### config.mk
export PLATFORM = asap7
export DESIGN_NAME = task3_rx
export DESIGN_NICKNAME = d
export VERILOG_FILES = /design/src/rtl/task3_pkg.sv /design/src/rtl/task3_parity.sv /design/src/rtl/task3_rx.sv
export SDC_FILE = /design/constraint.sdc
export NUM_CORES = 1
export LEC_CHECK = 0
export BUFFER_PORTS_ARGS = -buffer_cell BUFx3_ASAP7_75t_R
export CAP_MARGIN = 25
export CORE_UTILIZATION = 60
export CORNER = BC
export CTS_CLUSTER_DIAMETER = 25
export DETAILED_ROUTE_END_ITERATION = 6
export PLACE_DENSITY = 0.8
export RECOVER_POWER = 25
export SLEW_MARGIN = 20
export SYNTH_ARGS = -nofsm -noshare
export SYNTH_HDL_FRONTEND = slang
export SYNTH_HIERARCHICAL = 1
export SYNTH_MINIMUM_KEEP_SIZE = 0
export SYNTH_SLANG_ARGS = --single-unit
### constraint.sdc
# times in ps, capacitances in fF
create_clock -name clock -period 265 [get_ports clock]
set_input_delay 39.75 -clock clock [delete_from_list [all_inputs] [get_ports clock]]
set_output_delay 39.75 -clock clock [all_outputs]
set_load 2 [all_outputs]
### src/rtl/task3_pkg.sv
// ---------------------------------------------------------------------------
// task3_pkg
// Shared definitions for the task3 serial link (transmitter and receiver).
//   - link FSM state encoding
//   - line-level constants (start, stop, idle levels)
//   - default payload width
//   - parity helper used by task3_parity
// No ports (package).
// ---------------------------------------------------------------------------
package task3_pkg;

  localparam int DEFAULT_DATA_W = 32;

  localparam logic START_BIT  = 1'b1;
  localparam logic STOP_BIT   = 1'b0;
  localparam logic IDLE_LEVEL = 1'b0;

  typedef enum logic [1:0] {
    IDLE   = 2'd0,
    DATA   = 2'd1,
    PARITY = 2'd2,
    STOP   = 2'd3
  } state_t;

  // Parity bit that makes XOR(data, parity) equal to the odd flag.
  function automatic logic calc_parity(input logic reduced_xor, input logic odd);
    return reduced_xor ^ odd;
  endfunction

endpackage

### src/rtl/task3_parity.sv
// ---------------------------------------------------------------------------
// task3_parity
// Combinational parity generator shared by the task3 transmitter and receiver.
// Ports:
//   data   in  DATA_W  word to protect
//   parity out 1       parity bit to send / expect with this word
// PARITY_ODD = 0 gives even parity, 1 gives odd parity.
// ---------------------------------------------------------------------------
module task3_parity
  import task3_pkg::*;
#(
  parameter int DATA_W     = DEFAULT_DATA_W,
  parameter int PARITY_ODD = 0
) (
  input  logic [DATA_W-1:0] data,
  output logic              parity
);

  localparam logic ODD_FLAG = (PARITY_ODD != 0) ? 1'b1 : 1'b0;

  assign parity = calc_parity(^data, ODD_FLAG);

endmodule

### src/rtl/task3_rx.sv
// ---------------------------------------------------------------------------
// task3_rx
// Serial receiver for the task3 link. One bit is sampled per clock; a frame is
// start(1), DATA_W data bits LSB first, parity, stop(0).
// Ports:
//   clock       in   1       system clock, rising edge
//   reset_n     in   1       asynchronous active-low reset
//   serial_in   in   1       line from the transmitter
//   data_out    out  DATA_W  last word received with a good stop bit
//   valid       out  1       one-cycle pulse, data_out just updated
//   parity_err  out  1       one-cycle pulse with valid on parity mismatch
//   frame_err   out  1       one-cycle pulse when the stop bit is 1
//   busy        out  1       high while a frame is in progress
// ---------------------------------------------------------------------------
module task3_rx
  import task3_pkg::*;
#(
  parameter int DATA_W     = DEFAULT_DATA_W,
  parameter int PARITY_ODD = 0
) (
  input  logic              clock,
  input  logic              reset_n,
  input  logic              serial_in,
  output logic [DATA_W-1:0] data_out,
  output logic              valid,
  output logic              parity_err,
  output logic              frame_err,
  output logic              busy
);

  localparam int CNT_W = $clog2(DATA_W) + 1;
  localparam logic [CNT_W-1:0] LAST_BIT = CNT_W'(DATA_W - 1);

  state_t             state_r;
  state_t             next_state_s;
  logic [CNT_W-1:0]   cnt_r;
  logic [DATA_W-1:0]  shift_r;
  logic               parity_bit_r;
  logic               exp_parity_s;

  logic               load_s;
  logic               valid_s;
  logic               perr_s;
  logic               ferr_s;
  logic               busy_s;

  logic [DATA_W-1:0]  data_r;
  logic               valid_r;
  logic               perr_r;
  logic               ferr_r;
  logic               busy_r;

  // Expected parity of the assembled word; shift_r is complete by STOP.
  task3_parity #(
    .DATA_W     (DATA_W),
    .PARITY_ODD (PARITY_ODD)
  ) u_parity (
    .data   (shift_r),
    .parity (exp_parity_s)
  );

  // State register.
  always_ff @(posedge clock or negedge reset_n) begin
    if (!reset_n) begin
      state_r <= IDLE;
    end else begin
      state_r <= next_state_s;
    end
  end

  // Next-state logic. A 1 seen in STOP is a frame error, not a new start.
  always_comb begin
    next_state_s = state_r;
    case (state_r)
      IDLE: begin
        if (serial_in == START_BIT) begin
          next_state_s = DATA;
        end else begin
          next_state_s = IDLE;
        end
      end
      DATA: begin
        if (cnt_r == LAST_BIT) begin
          next_state_s = PARITY;
        end else begin
          next_state_s = DATA;
        end
      end
      PARITY:  next_state_s = STOP;
      STOP:    next_state_s = IDLE;
      default: next_state_s = IDLE;
    endcase
  end

  // Output decode; results are registered on the stop-bit edge.
  always_comb begin
    load_s  = 1'b0;
    valid_s = 1'b0;
    perr_s  = 1'b0;
    ferr_s  = 1'b0;
    if (state_r == STOP) begin
      if (serial_in == STOP_BIT) begin
        load_s  = 1'b1;
        valid_s = 1'b1;
        perr_s  = (exp_parity_s != parity_bit_r);
      end else begin
        ferr_s  = 1'b1;
      end
    end else begin
      load_s  = 1'b0;
    end
    // Registering next_state != IDLE makes busy track state != IDLE.
    busy_s = (next_state_s != IDLE);
  end

  // Bit counter, right-shifting deserializer and parity capture.
  always_ff @(posedge clock or negedge reset_n) begin
    if (!reset_n) begin
      cnt_r        <= '0;
      shift_r      <= '0;
      parity_bit_r <= 1'b0;
    end else begin
      case (state_r)
        IDLE: begin
          if (serial_in == START_BIT) begin
            cnt_r <= '0;
          end
        end
        DATA: begin
          // LSB arrives first, so after DATA_W shifts it sits in bit 0.
          shift_r <= {serial_in, shift_r[DATA_W-1:1]};
          cnt_r   <= cnt_r + CNT_W'(1);
        end
        PARITY: begin
          parity_bit_r <= serial_in;
        end
        default: begin
          cnt_r <= cnt_r;
        end
      endcase
    end
  end

  // Registered outputs; data_out only changes on a good stop bit.
  always_ff @(posedge clock or negedge reset_n) begin
    if (!reset_n) begin
      data_r  <= '0;
      valid_r <= 1'b0;
      perr_r  <= 1'b0;
      ferr_r  <= 1'b0;
      busy_r  <= 1'b0;
    end else begin
      if (load_s) begin
        data_r <= shift_r;
      end
      valid_r <= valid_s;
      perr_r  <= perr_s;
      ferr_r  <= ferr_s;
      busy_r  <= busy_s;
    end
  end

  assign data_out   = data_r;
  assign valid      = valid_r;
  assign parity_err = perr_r;
  assign frame_err  = ferr_r;
  assign busy       = busy_r;

endmodule
==> summary.md, run 1 <==
| Metric | Value |
|---|---|
| Status | `finished, final reports clean` |
| Hold Fails Final Rpt | `0` |
| Synth top area share | `between 50% and 60%` |
| Hold WC Path Type | `input port to flop` |
| Synthesized area | `approximately 56 µm²` |
| Cell taking the most area after synthesis | `DFFASRHQNx1` |
| Final TNS setup | `0 ps` |
| Worst-margin pin slew | `about 150 ps` |
| Final Setup Violations | `0` |
| Routed Antenna Nets | `0` |
| Critical Path AT | `between 200 and 300 ps` |
| Worst endpoint required time | `between 200 and 300 ps` |
| Synth Register Bits | `77` |
| TritonRoute pass-1 iters | `4` |
| Nets | `480` |
| Worst path top cell family by delay | `flip-flops` |
| Die Ht | `11.64 µm` |
| H-tree levels | `3` |
| I/O pins | `39` |
| Clock Path Buffers | `2` |
| Post-Syn Instances | `366` |
| Largest net degree at the start of global routing | `66` |
| CTS Buf Count | `9` |
| CP Max Fanout | `34` |
| Crit-path slowest cell | `DFFASRHQNx1` |
| Starting Density | `around 62%` |
| N_diodes | `0` |
| Multi-input gate area | `~21 µm²` |
| Die area | `approximately 140 µm²` |
| Detailed router's first-iteration violation count | `roughly 130` |
| Gr ovfl total | `0` |
| Core Box Area | `90.32 µm²` |
| Reg clk slew, reported paths | `roughly 24 ps` |
| Routed length per placed instance | `approximately 1.5 µm` |
| Count leader, synth | `DFFASRHQNx1` |
| Worst hold margin | `5.986 ps` |
| CP bufs+invs | `1` |
| Gpl congestion | `~0.54` |
| Vias | `~3,300` |
| Top FF cell, synth | `DFFASRHQNx1` |
| Peak supply drop | `approximately 18 mV` |
| Vias/cell | `approximately 6` |
| Quantity of I/O buffers inserted on ports | `38` |
| Pleak | `roughly 32 nW` |
| Vias in the first global route | `~3,100` |
| Max_cap viols | `0` |
| PwrDens | `approximately 46,000 mW/mm²` |
| Clk_skew | `approximately 4.7 ps` |
| Hold Crit Depth | `2` |
| Register area | `29.19 µm²` |
| Cell count of the worst reg-to-reg path | `4` |
| CTS sink cnt | `77` |
| Critical path depth | `4` |
| Flop-to-flop setup slack | `37 ps` |
| Area grow syn2layout | `15.44%` |
| Skew-Pair Late Insertion Delay | `~48 ps` |
| GRT Util Overall | `under 10%` |
| Fmax | `4380 MHz` |
| CTS tree | `built` |
| DP HPWL | `579.5 µm` |
| Slew Limit Fails | `0` |
| RSZ-0062 raised after global routing | `no` |
| Cell Rows | `35` |
| Crit end category | `flop` |
| Filler cells | `~450` |
| Root buffer cell | `BUFx2` |
| Ys async rst share | `100.0%` |
| Max-slew headroom | `a little over half` |
| DRT Wirelength | `about 830 µm` |
| DRC | `0` |
| Critical path's largest stage delay | `approximately 77 ps` |
| Final min period | `approximately 230 ps` |
| Synth cell count leaders | `77 x DFFASRHQNx1, 73 x INVx1, 67 x OA21x2, 36 x NAND2x1, 34 x OR3x1` |
| First-pass GRT wire length | `between 1000 and 1500 µm` |
| Crit Path Class | `flop to flop` |
| Mapped Avg Cell Area | `0.1523 µm²` |
| Cell Chain, Critical Path | `INVx1 -> AND2x2 -> AO21x1 -> OA21x2` |
| Final Core Density | `a little under three quarters` |
| Yosys warns | `33` |
| Synth unique cells | `28` |
| Sequential element share of the synthesized area | `a little over half` |
| Fraction of layout cells with a size suffix above 1 | `between 20 and 30%` |
| Type of origin of the critical path | `flop` |
| Synth area leaders | `DFFASRHQNx1 52%, OA21x2 12%, XNOR2x1 6.9%` |
| Fin crit share | `86.15%` |
| Die width | `~12 µm` |
[kinds of logic (layout without fill, tap and decap cells)]
| group | count (synthesis) | after routing | synth area share [%] |
|---|---|---|---|
| xor+xnor | 32 | 32 | 9.864 |
| buf+inv | 92 | 131 | 9.314 |
| simple gates | 84 | 84 | 13.47 |
| flops | 77 | 77 | 52.38 |
| compound gates | 80 | 80 | 14.89 |
| other cells | 1 | 77 | 0.07849 |
[cell usage in the layout (no fill, tap or decap), types with 2 or more instances in the layout]
master and n:
BUFx3 40, XOR2x1 3, OR2x2 2, BUFx2 15, OR3x1 34, OA21x2 67, AND2x2 2, XNOR2x2 7
AND3x1 3, OAI21x1 3, BUFx12 2, AO21x1 6, TIEHIx1 77, NAND2x1 36, XNOR2x1 22, NOR2x1 3
DFFASRHQNx1 77, INVx1 73
[layout make-up]
type | count | area share, %
inverters | 73 | 4.964
tie cells | 77 | 5.236
flip-flops and latches | 77 | 45.38
multi-input cells | 196 | 33.11
clock buffers | 15 | 2.357
well taps | 70 | 3.173
repair buffers | 43 | 5.780
[per-stage QoR]
step	cell area (µm²)	setup slack (ps)	power, mW	std cells
5_1_grt	64.33	37.80	3.018	551
4_1_cts	64.59	44.45	2.941	551
3_5_place_dp	63.00	49.20	2.680	535
2_1_floorplan	59.05	57.83	2.453	442
3_3_place_gp	62.68	50.54	2.658	534
6_report	64.33	36.71	2.930	551
[routing by layer]
layer / vias to the layer above / routed length, µm / global-route usage, % / part of all wire, %
M2: 1858 / 305 / 18.13 / 37
M1: 1238 / - / - / -
M3: 177 / 419 / 15.68 / 50
M4: 36 / 73 / 2.099 / 8.8
M5: 0 / 33 / 3.183 / 4.0
M7: - / 0 / 0 / 0
M6: 0 / 0 / 0 / 0
[sequential cells by signal, summed over array words and instances, names as in the netlist]
| signal | cells |
|---|---|
| data_out | 32 |
| shift_r | 32 |
| cnt_r | 6 |
| state_r | 2 |
| busy | 1 |
| frame_err | 1 |
| parity_bit_r | 1 |
| parity_err | 1 |
| valid | 1 |
[what timing repair did]
action / 4_1_cts / 5_1_grt
gates resized for setup: 0 / 0
endpoints found under the hold margin: 6 / 0
setup buffers: 0 / 0
setup endpoints to repair: 0 / 0
hold buffers: 1 / 0
[where the power goes]
part	leakage (nW)	switching, mW	internal [mW]
combinational	21.9	0.760	1.05
sequential	9.00	0.130	0.720
clock	1.13	0.140	0.127
total	32.0	1.03	1.90
[final timing paths]
path                             from     endpoint
max in group asynchronous     reset_n  shift_r[21]
max reg2reg                state_r[0]     cnt_r[1]
max                        state_r[0]     cnt_r[1]
min in group asynchronous     reset_n  data_out[5]
min                         serial_in    frame_err
min reg2reg                  cnt_r[4]     cnt_r[4]
[worst register-to-register path, stage by stage, from the launching register on]
cell and delay [ps]:
DFFASRHQNx1 77, INVx1 34, AND2x2 50, AO21x1 40, OA21x2 16
(Power assumes the default switching activity.)
==> inputs of run 2 (changes only) <==
==> constraint.sdc (replaced) <==
# times in ps, capacitances in fF
create_clock -name clock -period 265 [get_ports clock]
set_input_delay 53 -clock clock [delete_from_list [all_inputs] [get_ports clock]]
set_output_delay 53 -clock clock [all_outputs]
set_load 2 [all_outputs]
==> summary.md, run 2 (synthesis results as in run 1) <==
| Metric | Value |
|---|---|
| Fmax | `4379 MHz` |
| Gr ovfl total | `0` |
| Min-delay src | `serial_in` |
| M3 WL | `419 µm` |
| Cell Rows | `35` |
| Status | `finished, final reports clean` |
| N_diodes | `0` |
| Worst reg2reg path endpoint | `data_out[11]` |
| Vias in the first global route | `between 3,000 and 4,000` |
| M4 WL post-DR | `around 75 µm` |
| Hold WC Path Type | `input port to flop` |
| Critical path's largest stage delay | `77 ps` |
| CTS Buf Count | `9` |
| CP Max Fanout | `65` |
| DRC | `0` |
| Crit path from | `state_r[0]` |
| Hold_buf cts | `0` |
| Skew-Pair Late Insertion Delay | `47 ps` |
| First-pass GRT wire length | `about 1400 µm` |
| CTS tree | `built` |
| Root buffer cell | `BUFx2` |
| Hold Crit Depth | `2` |
| Die Ht | `around 12 µm` |
| Flop-to-flop setup slack | `roughly 37 ps` |
| I/O pins | `39` |
| CTS sink cnt | `between 70 and 80` |
| Worst-margin pin slew | `around 150 ps` |
| Vias/cell | `5.985` |
| GRT Util Overall | `under 10%` |
| M2 WL | `between 300 and 400 µm` |
| Peak supply drop | `between 15 and 20 mV` |
| Filler cells | `about 450` |
| Starting Density | `61.70%` |
| Clock Path Buffers | `2` |
| Cell count of the worst reg-to-reg path | `4` |
| Gpl congestion | `approximately 0.54` |
| Post-cts resize count | `0` |
| Crit-path slowest cell | `DFFASRHQNx1` |
| Pleak | `between 30 and 40 nW` |
| Commonest non-fill, non-tap cells in the layout | `77 x DFFASRHQNx1, 77 x TIEHIx1, 73 x INVx1` |
| Hold Fails Final Rpt | `0` |
| Reg clk slew, reported paths | `around 24 ps` |
| Worst reg2reg startpoint | `state_r[0]` |
| Core Box Area | `approximately 90 µm²` |
| Crit end category | `flop` |
| Dpl cells | `535` |
| Crit Path Class | `flop to flop` |
| Largest net degree at the start of global routing | `66` |
| Final min period | `approximately 230 ps` |
| Min-Delay Endpoint | `frame_err` |
| Worst endpoint required time | `around 300 ps` |
| Die width | `approximately 12 µm` |
| Area grow syn2layout | `15.31%` |
| RSZ-0062 raised after global routing | `no` |
| Final Setup Violations | `0` |
| Clk_skew | `between 4 and 5 ps` |
| Type of origin of the critical path | `flop` |
| Final Core Density | `just over 70%` |
| Nets | `~480` |
| Setup Buffers After CTS | `0` |
| H-tree levels | `3` |
| PwrDens | `approximately 46,000 mW/mm²` |
| TritonRoute pass-1 iters | `3` |
| Routed Antenna Nets | `0` |
| Detailed router's first-iteration violation count | `roughly 130` |
| Vias | `3,292` |
| Die area | `roughly 140 µm²` |
| Cell Chain, Critical Path | `NOR2x2 -> AND2x4 -> NAND2x1 -> OA21x2` |
| Slew Limit Fails | `0` |
| Finished Layout Cells | `550` |
| DRT Wirelength | `~830 µm` |
| Fraction of layout cells with a size suffix above 1 | `roughly 29%` |
| Fin crit share | `86.18%` |
| Critical Path AT | `~260 ps` |
| Max_cap viols | `0` |
| Quantity of I/O buffers inserted on ports | `38` |
| Max-slew headroom | `between 50 and 60%` |
| DP HPWL | `579.5 µm` |
| Routed length per placed instance | `1.513 µm` |
| Final TNS setup | `0 ps` |
-- run 2: cell count changes in the layout (fill, tap and decap cells not counted) --
cell,change
BUFx2,-1
-- run 2: worst max-delay path by stage --
stage                         endpoint  slack, ps  cells after the start
after floorplan             parity_err         58                      8
after global placement        cnt_r[4]         51                      4
after detailed placement      cnt_r[4]         49                      4
after CTS                   parity_err         44                      8
after global routing          cnt_r[4]         38                      4
final                     data_out[11]         37                      4
-- run 2: through the flow --
stage | instance area [µm²] | power (mW) | setup WS (ps) | hold slack (ps)
floorplan | 59.05 | 2.453 | 57.83 | 36.10
global placement | 62.68 | 2.658 | 50.54 | 42.18
detailed placement | 63.00 | 2.680 | 49.20 | 42.47
CTS | 64.52 | 2.941 | 44.45 | 11.62
global route | 64.25 | 3.017 | 37.80 | 15.29
finish | 64.25 | 2.930 | 36.62 | 19.04
-- run 2: area by class of cell --
class / count / area, µm² / area share (%)
sequential: 77 / 29.19 / 45.43
multi-input combinational: 196 / 21.30 / 33.15
tap: 70 / 2.041 / 3.177
tie: 77 / 3.368 / 5.242
timing repair buffer: 42 / 3.645 / 5.673
inverter: 73 / 3.193 / 4.969
clock buffer: 15 / 1.516 / 2.360
-- run 2: power by group --
part,total (mW),internal (mW),switching (mW),leakage (nW)
Combinational,1.81,1.05,0.761,21.9
Clock,0.266,0.127,0.139,1.13
Sequential,0.851,0.720,0.130,9.00
-- run 2: routing by layer --
metal | global-route usage (%) | vias to the layer above | part of all wire, %
M1 | - | 1237 | -
M2 | 18.10 | 1833 | 36
M3 | 15.68 | 187 | 50
M4 | 2.099 | 35 | 9.0
M5 | 3.183 | 0 | 4.0
M6 | 0 | 0 | 0
M7 | 0 | - | 0
-- run 2: worst max-delay path: cells and delay by family, from the launching register on --
| kind | cells | cell delay [ps] |
|---|---|---|
| flops | 1 | 77 |
| simple gates | 3 | 96 |
| compound gates | 1 | 19 |
==> inputs of run 3 (changes only) <==
--- a/config.mk
+++ b/config.mk
@@ -7,11 +7,11 @@
 export LEC_CHECK = 0
 export BUFFER_PORTS_ARGS = -buffer_cell BUFx3_ASAP7_75t_R
 export CAP_MARGIN = 25
-export CORE_UTILIZATION = 60
+export CORE_UTILIZATION = 54
 export CORNER = BC
 export CTS_CLUSTER_DIAMETER = 25
 export DETAILED_ROUTE_END_ITERATION = 6
-export PLACE_DENSITY = 0.8
+export PLACE_DENSITY = 0.76
 export RECOVER_POWER = 25
 export SLEW_MARGIN = 20
 export SYNTH_ARGS = -nofsm -noshare
==> constraint.sdc (replaced) <==
# times in ps, capacitances in fF
create_clock -name clock -period 200 [get_ports clock]
set_input_delay 40 -clock clock [delete_from_list [all_inputs] [get_ports clock]]
set_output_delay 40 -clock clock [all_outputs]
set_load 2 [all_outputs]
==> summary.md, run 3 (synthesis results as in run 1) <==
| Metric | Value |
|---|---|
| GRT Util Overall | `~8%` |
| Area grow syn2layout | `28.28%` |
| Starting Density | `55.24%` |
| Fin crit share | `105.8%` |
| Critical path's largest stage delay | `approximately 50 ps` |
| Worst-margin pin slew | `approximately 120 ps` |
| Reg clk slew, reported paths | `27 ps` |
| Die Ht | `approximately 12 µm` |
| Die area | `147.8 µm²` |
| Commonest non-fill, non-tap cells in the layout | `102 x BUFx3, 77 x DFFASRHQNx1, 77 x TIEHIx1` |
| Worst reg2reg startpoint | `shift_r[15]` |
| Core Box Area | `100.9 µm²` |
| Hold Crit Depth | `2` |
| Switch Pwr | `around 1.5 mW` |
| Root buffer cell | `BUFx2` |
| Clock Path Buffers | `2` |
| RSZ-0062 raised after global routing | `yes` |
| Skew-Pair Late Insertion Delay | `47 ps` |
| I/O pins | `39` |
| CP Max Fanout | `3` |
| Dpl cells | `598` |
| Final min period | `211.6 ps` |
| Die width | `between 10 and 15 µm` |
| TritonRoute pass-1 iters | `3` |
| Combinational share of power | `roughly 64%` |
| Crit-path slowest cell | `DFFASRHQNx1` |
| CTS tree | `built` |
| Gpl congestion | `0.5474` |
| Final Setup Violations | `1` |
| Routed Antenna Nets | `0` |
| Sw Share | `approximately 34%` |
| CTS Buf Count | `9` |
| Hold Fails Final Rpt | `0` |
| Gr ovfl total | `0` |
| Cell Chain, Critical Path | `INVx2 -> XOR2x1 -> XNOR2x1 -> XNOR2x2 -> XNOR2x1 -> XNOR2x1 -> XNOR2x2 -> AND3x1` |
| Fmax | `~4700 MHz` |
| Max_cap viols | `0` |
| Status | `complete, but fails checks` |
| Min-Delay Endpoint | `frame_err` |
| Slew Limit Fails | `0` |
| Vias in the first global route | `approximately 3,400` |
| Register share of total power | `between 20% and 30%` |
| Nets | `548` |
| N_diodes | `0` |
| CTS sink cnt | `77` |
| Crit end category | `flop` |
| Pleak | `~39 nW` |
| Worst reg2reg path endpoint | `parity_err` |
| Type of origin of the critical path | `flop` |
| Clock power share | `approximately 9.7%` |
| Vias | `around 3,600` |
| Vias/cell | `5.747` |
| Clk_skew | `a little under 4 ps` |
| Most frequent CP cell | `XNOR2x1` |
| Worst hold margin | `~4.6 ps` |
| Fraction of layout cells with a size suffix above 1 | `43.09%` |
| Final worst setup slack | `-11.60 ps` |
| Hold WC Path Type | `input port to flop` |
| Cell Rows | `37` |
| DRC | `0` |
| Largest net degree at the start of global routing | `39` |
| Finished Layout Cells | `approximately 620` |
| Setup WS pre-CTS | `-7.993 ps` |
| Power Internal | `roughly 2.8 mW` |
| Crit Path Class | `flop to flop` |
| Failing checks | `negative setup slack` |
| Quantity of I/O buffers inserted on ports | `38` |
| Area post-placement | `between 60 and 70 µm²` |
| Fin area | `71.49 µm²` |
| Cell count of the worst reg-to-reg path | `8` |
| Flop-to-flop setup slack | `-12 ps` |
| Peak supply drop | `between 20 and 25 mV` |
| PwrDens | `between 60,000 and 70,000 mW/mm²` |
| Max-slew headroom | `roughly three fifths` |
| First-pass GRT wire length | `~1500 µm` |
| Critical Path AT | `246 ps` |
| Min-delay src | `serial_in` |
| H-tree levels | `3` |
| Routed length per placed instance | `~1.5 µm` |
| Worst endpoint required time | `234 ps` |
| DP HPWL | `between 600 and 700 µm` |
| DRT Wirelength | `approximately 910 µm` |
| Most common cell after layout, fill and taps aside | `BUFx3` |
| Detailed router's first-iteration violation count | `87` |
| Final TNS setup | `-11.60 ps` |
==> run 3: cell count changes in the layout (fill, tap and decap cells not counted) <==
cell    previous run  this run
INVx2              0        29
INVx1             73        44
BUFx6f             0         5
BUFx8              1         4
BUFx2             14        13
BUFx3             40       102
INVx4              0         1
==> run 3: power groups by stage <==
stage	combinational (mW)	clock [mW]	sequential, mW
global placement	2.69	0	1.13
floorplan	2.12	0	1.13
global route	2.85	0.440	1.13
CTS	2.77	0.421	1.12
finish	2.76	0.418	1.12
detailed placement	2.70	0	1.14
==> run 3: final cells by class <==
type,count,area [µm²]
clock buffers,15,1.823
well taps,74,2.158
flip-flops and latches,77,29.19
tie cells,77,3.368
repair buffers,111,9.944
multi-input cells,196,21.30
inverters,73,3.616
fillers,494,29.39
clock inverters,1,0.08748
==> run 3: timing repair <==
action / CTS / global route
setup buffers: 9 / 0
hold endpoints to repair: 1 / 0
gates resized for setup: 2 / 0
pin swaps: 1 / 1
setup endpoints to repair: 1 / 1
hold buffers: 1 / 0
==> run 3: per-layer routing <==
| metal | track usage, % | up-vias | routed length, µm |
|---|---|---|---|
| M6 | 0 | 0 | 0 |
| M4 | 1.935 | 34 | 73 |
| M2 | 16.90 | 1996 | 319 |
| M7 | 0 | - | 0 |
| M5 | 3.252 | 0 | 31 |
| M3 | 17.09 | 181 | 485 |
| M1 | - | 1375 | - |
==> run 3: how the worst max path moves through the flow <==
stage,from,end,slack [ps]
3_5_place_dp,shift_r[4],parity_err,-8
5_1_grt,shift_r[28],parity_err,-17
4_1_cts,shift_r[26],parity_err,-11
6_report,shift_r[15],parity_err,-12
3_3_place_gp,shift_r[4],parity_err,-8
2_1_floorplan,shift_r[31],parity_err,-4
==> run 3: per-stage QoR <==
| step | util (%) | power [mW] |
|---|---|---|
| CTS | 71.02 | 4.310 |
| finish | 70.86 | 4.296 |
| global route | 70.86 | 4.426 |
| detailed placement | 68.25 | 3.839 |
| floorplan | - | 3.249 |
| global placement | 68.25 | 3.817 |
==> run 3: worst max-delay path, delay by kind of cell, from the launching register on <==
kind / cells / cell delay [ps]
xor+xnor: 6 / 118
flops: 1 / 50
simple gates: 1 / 17
buf+inv: 1 / 13
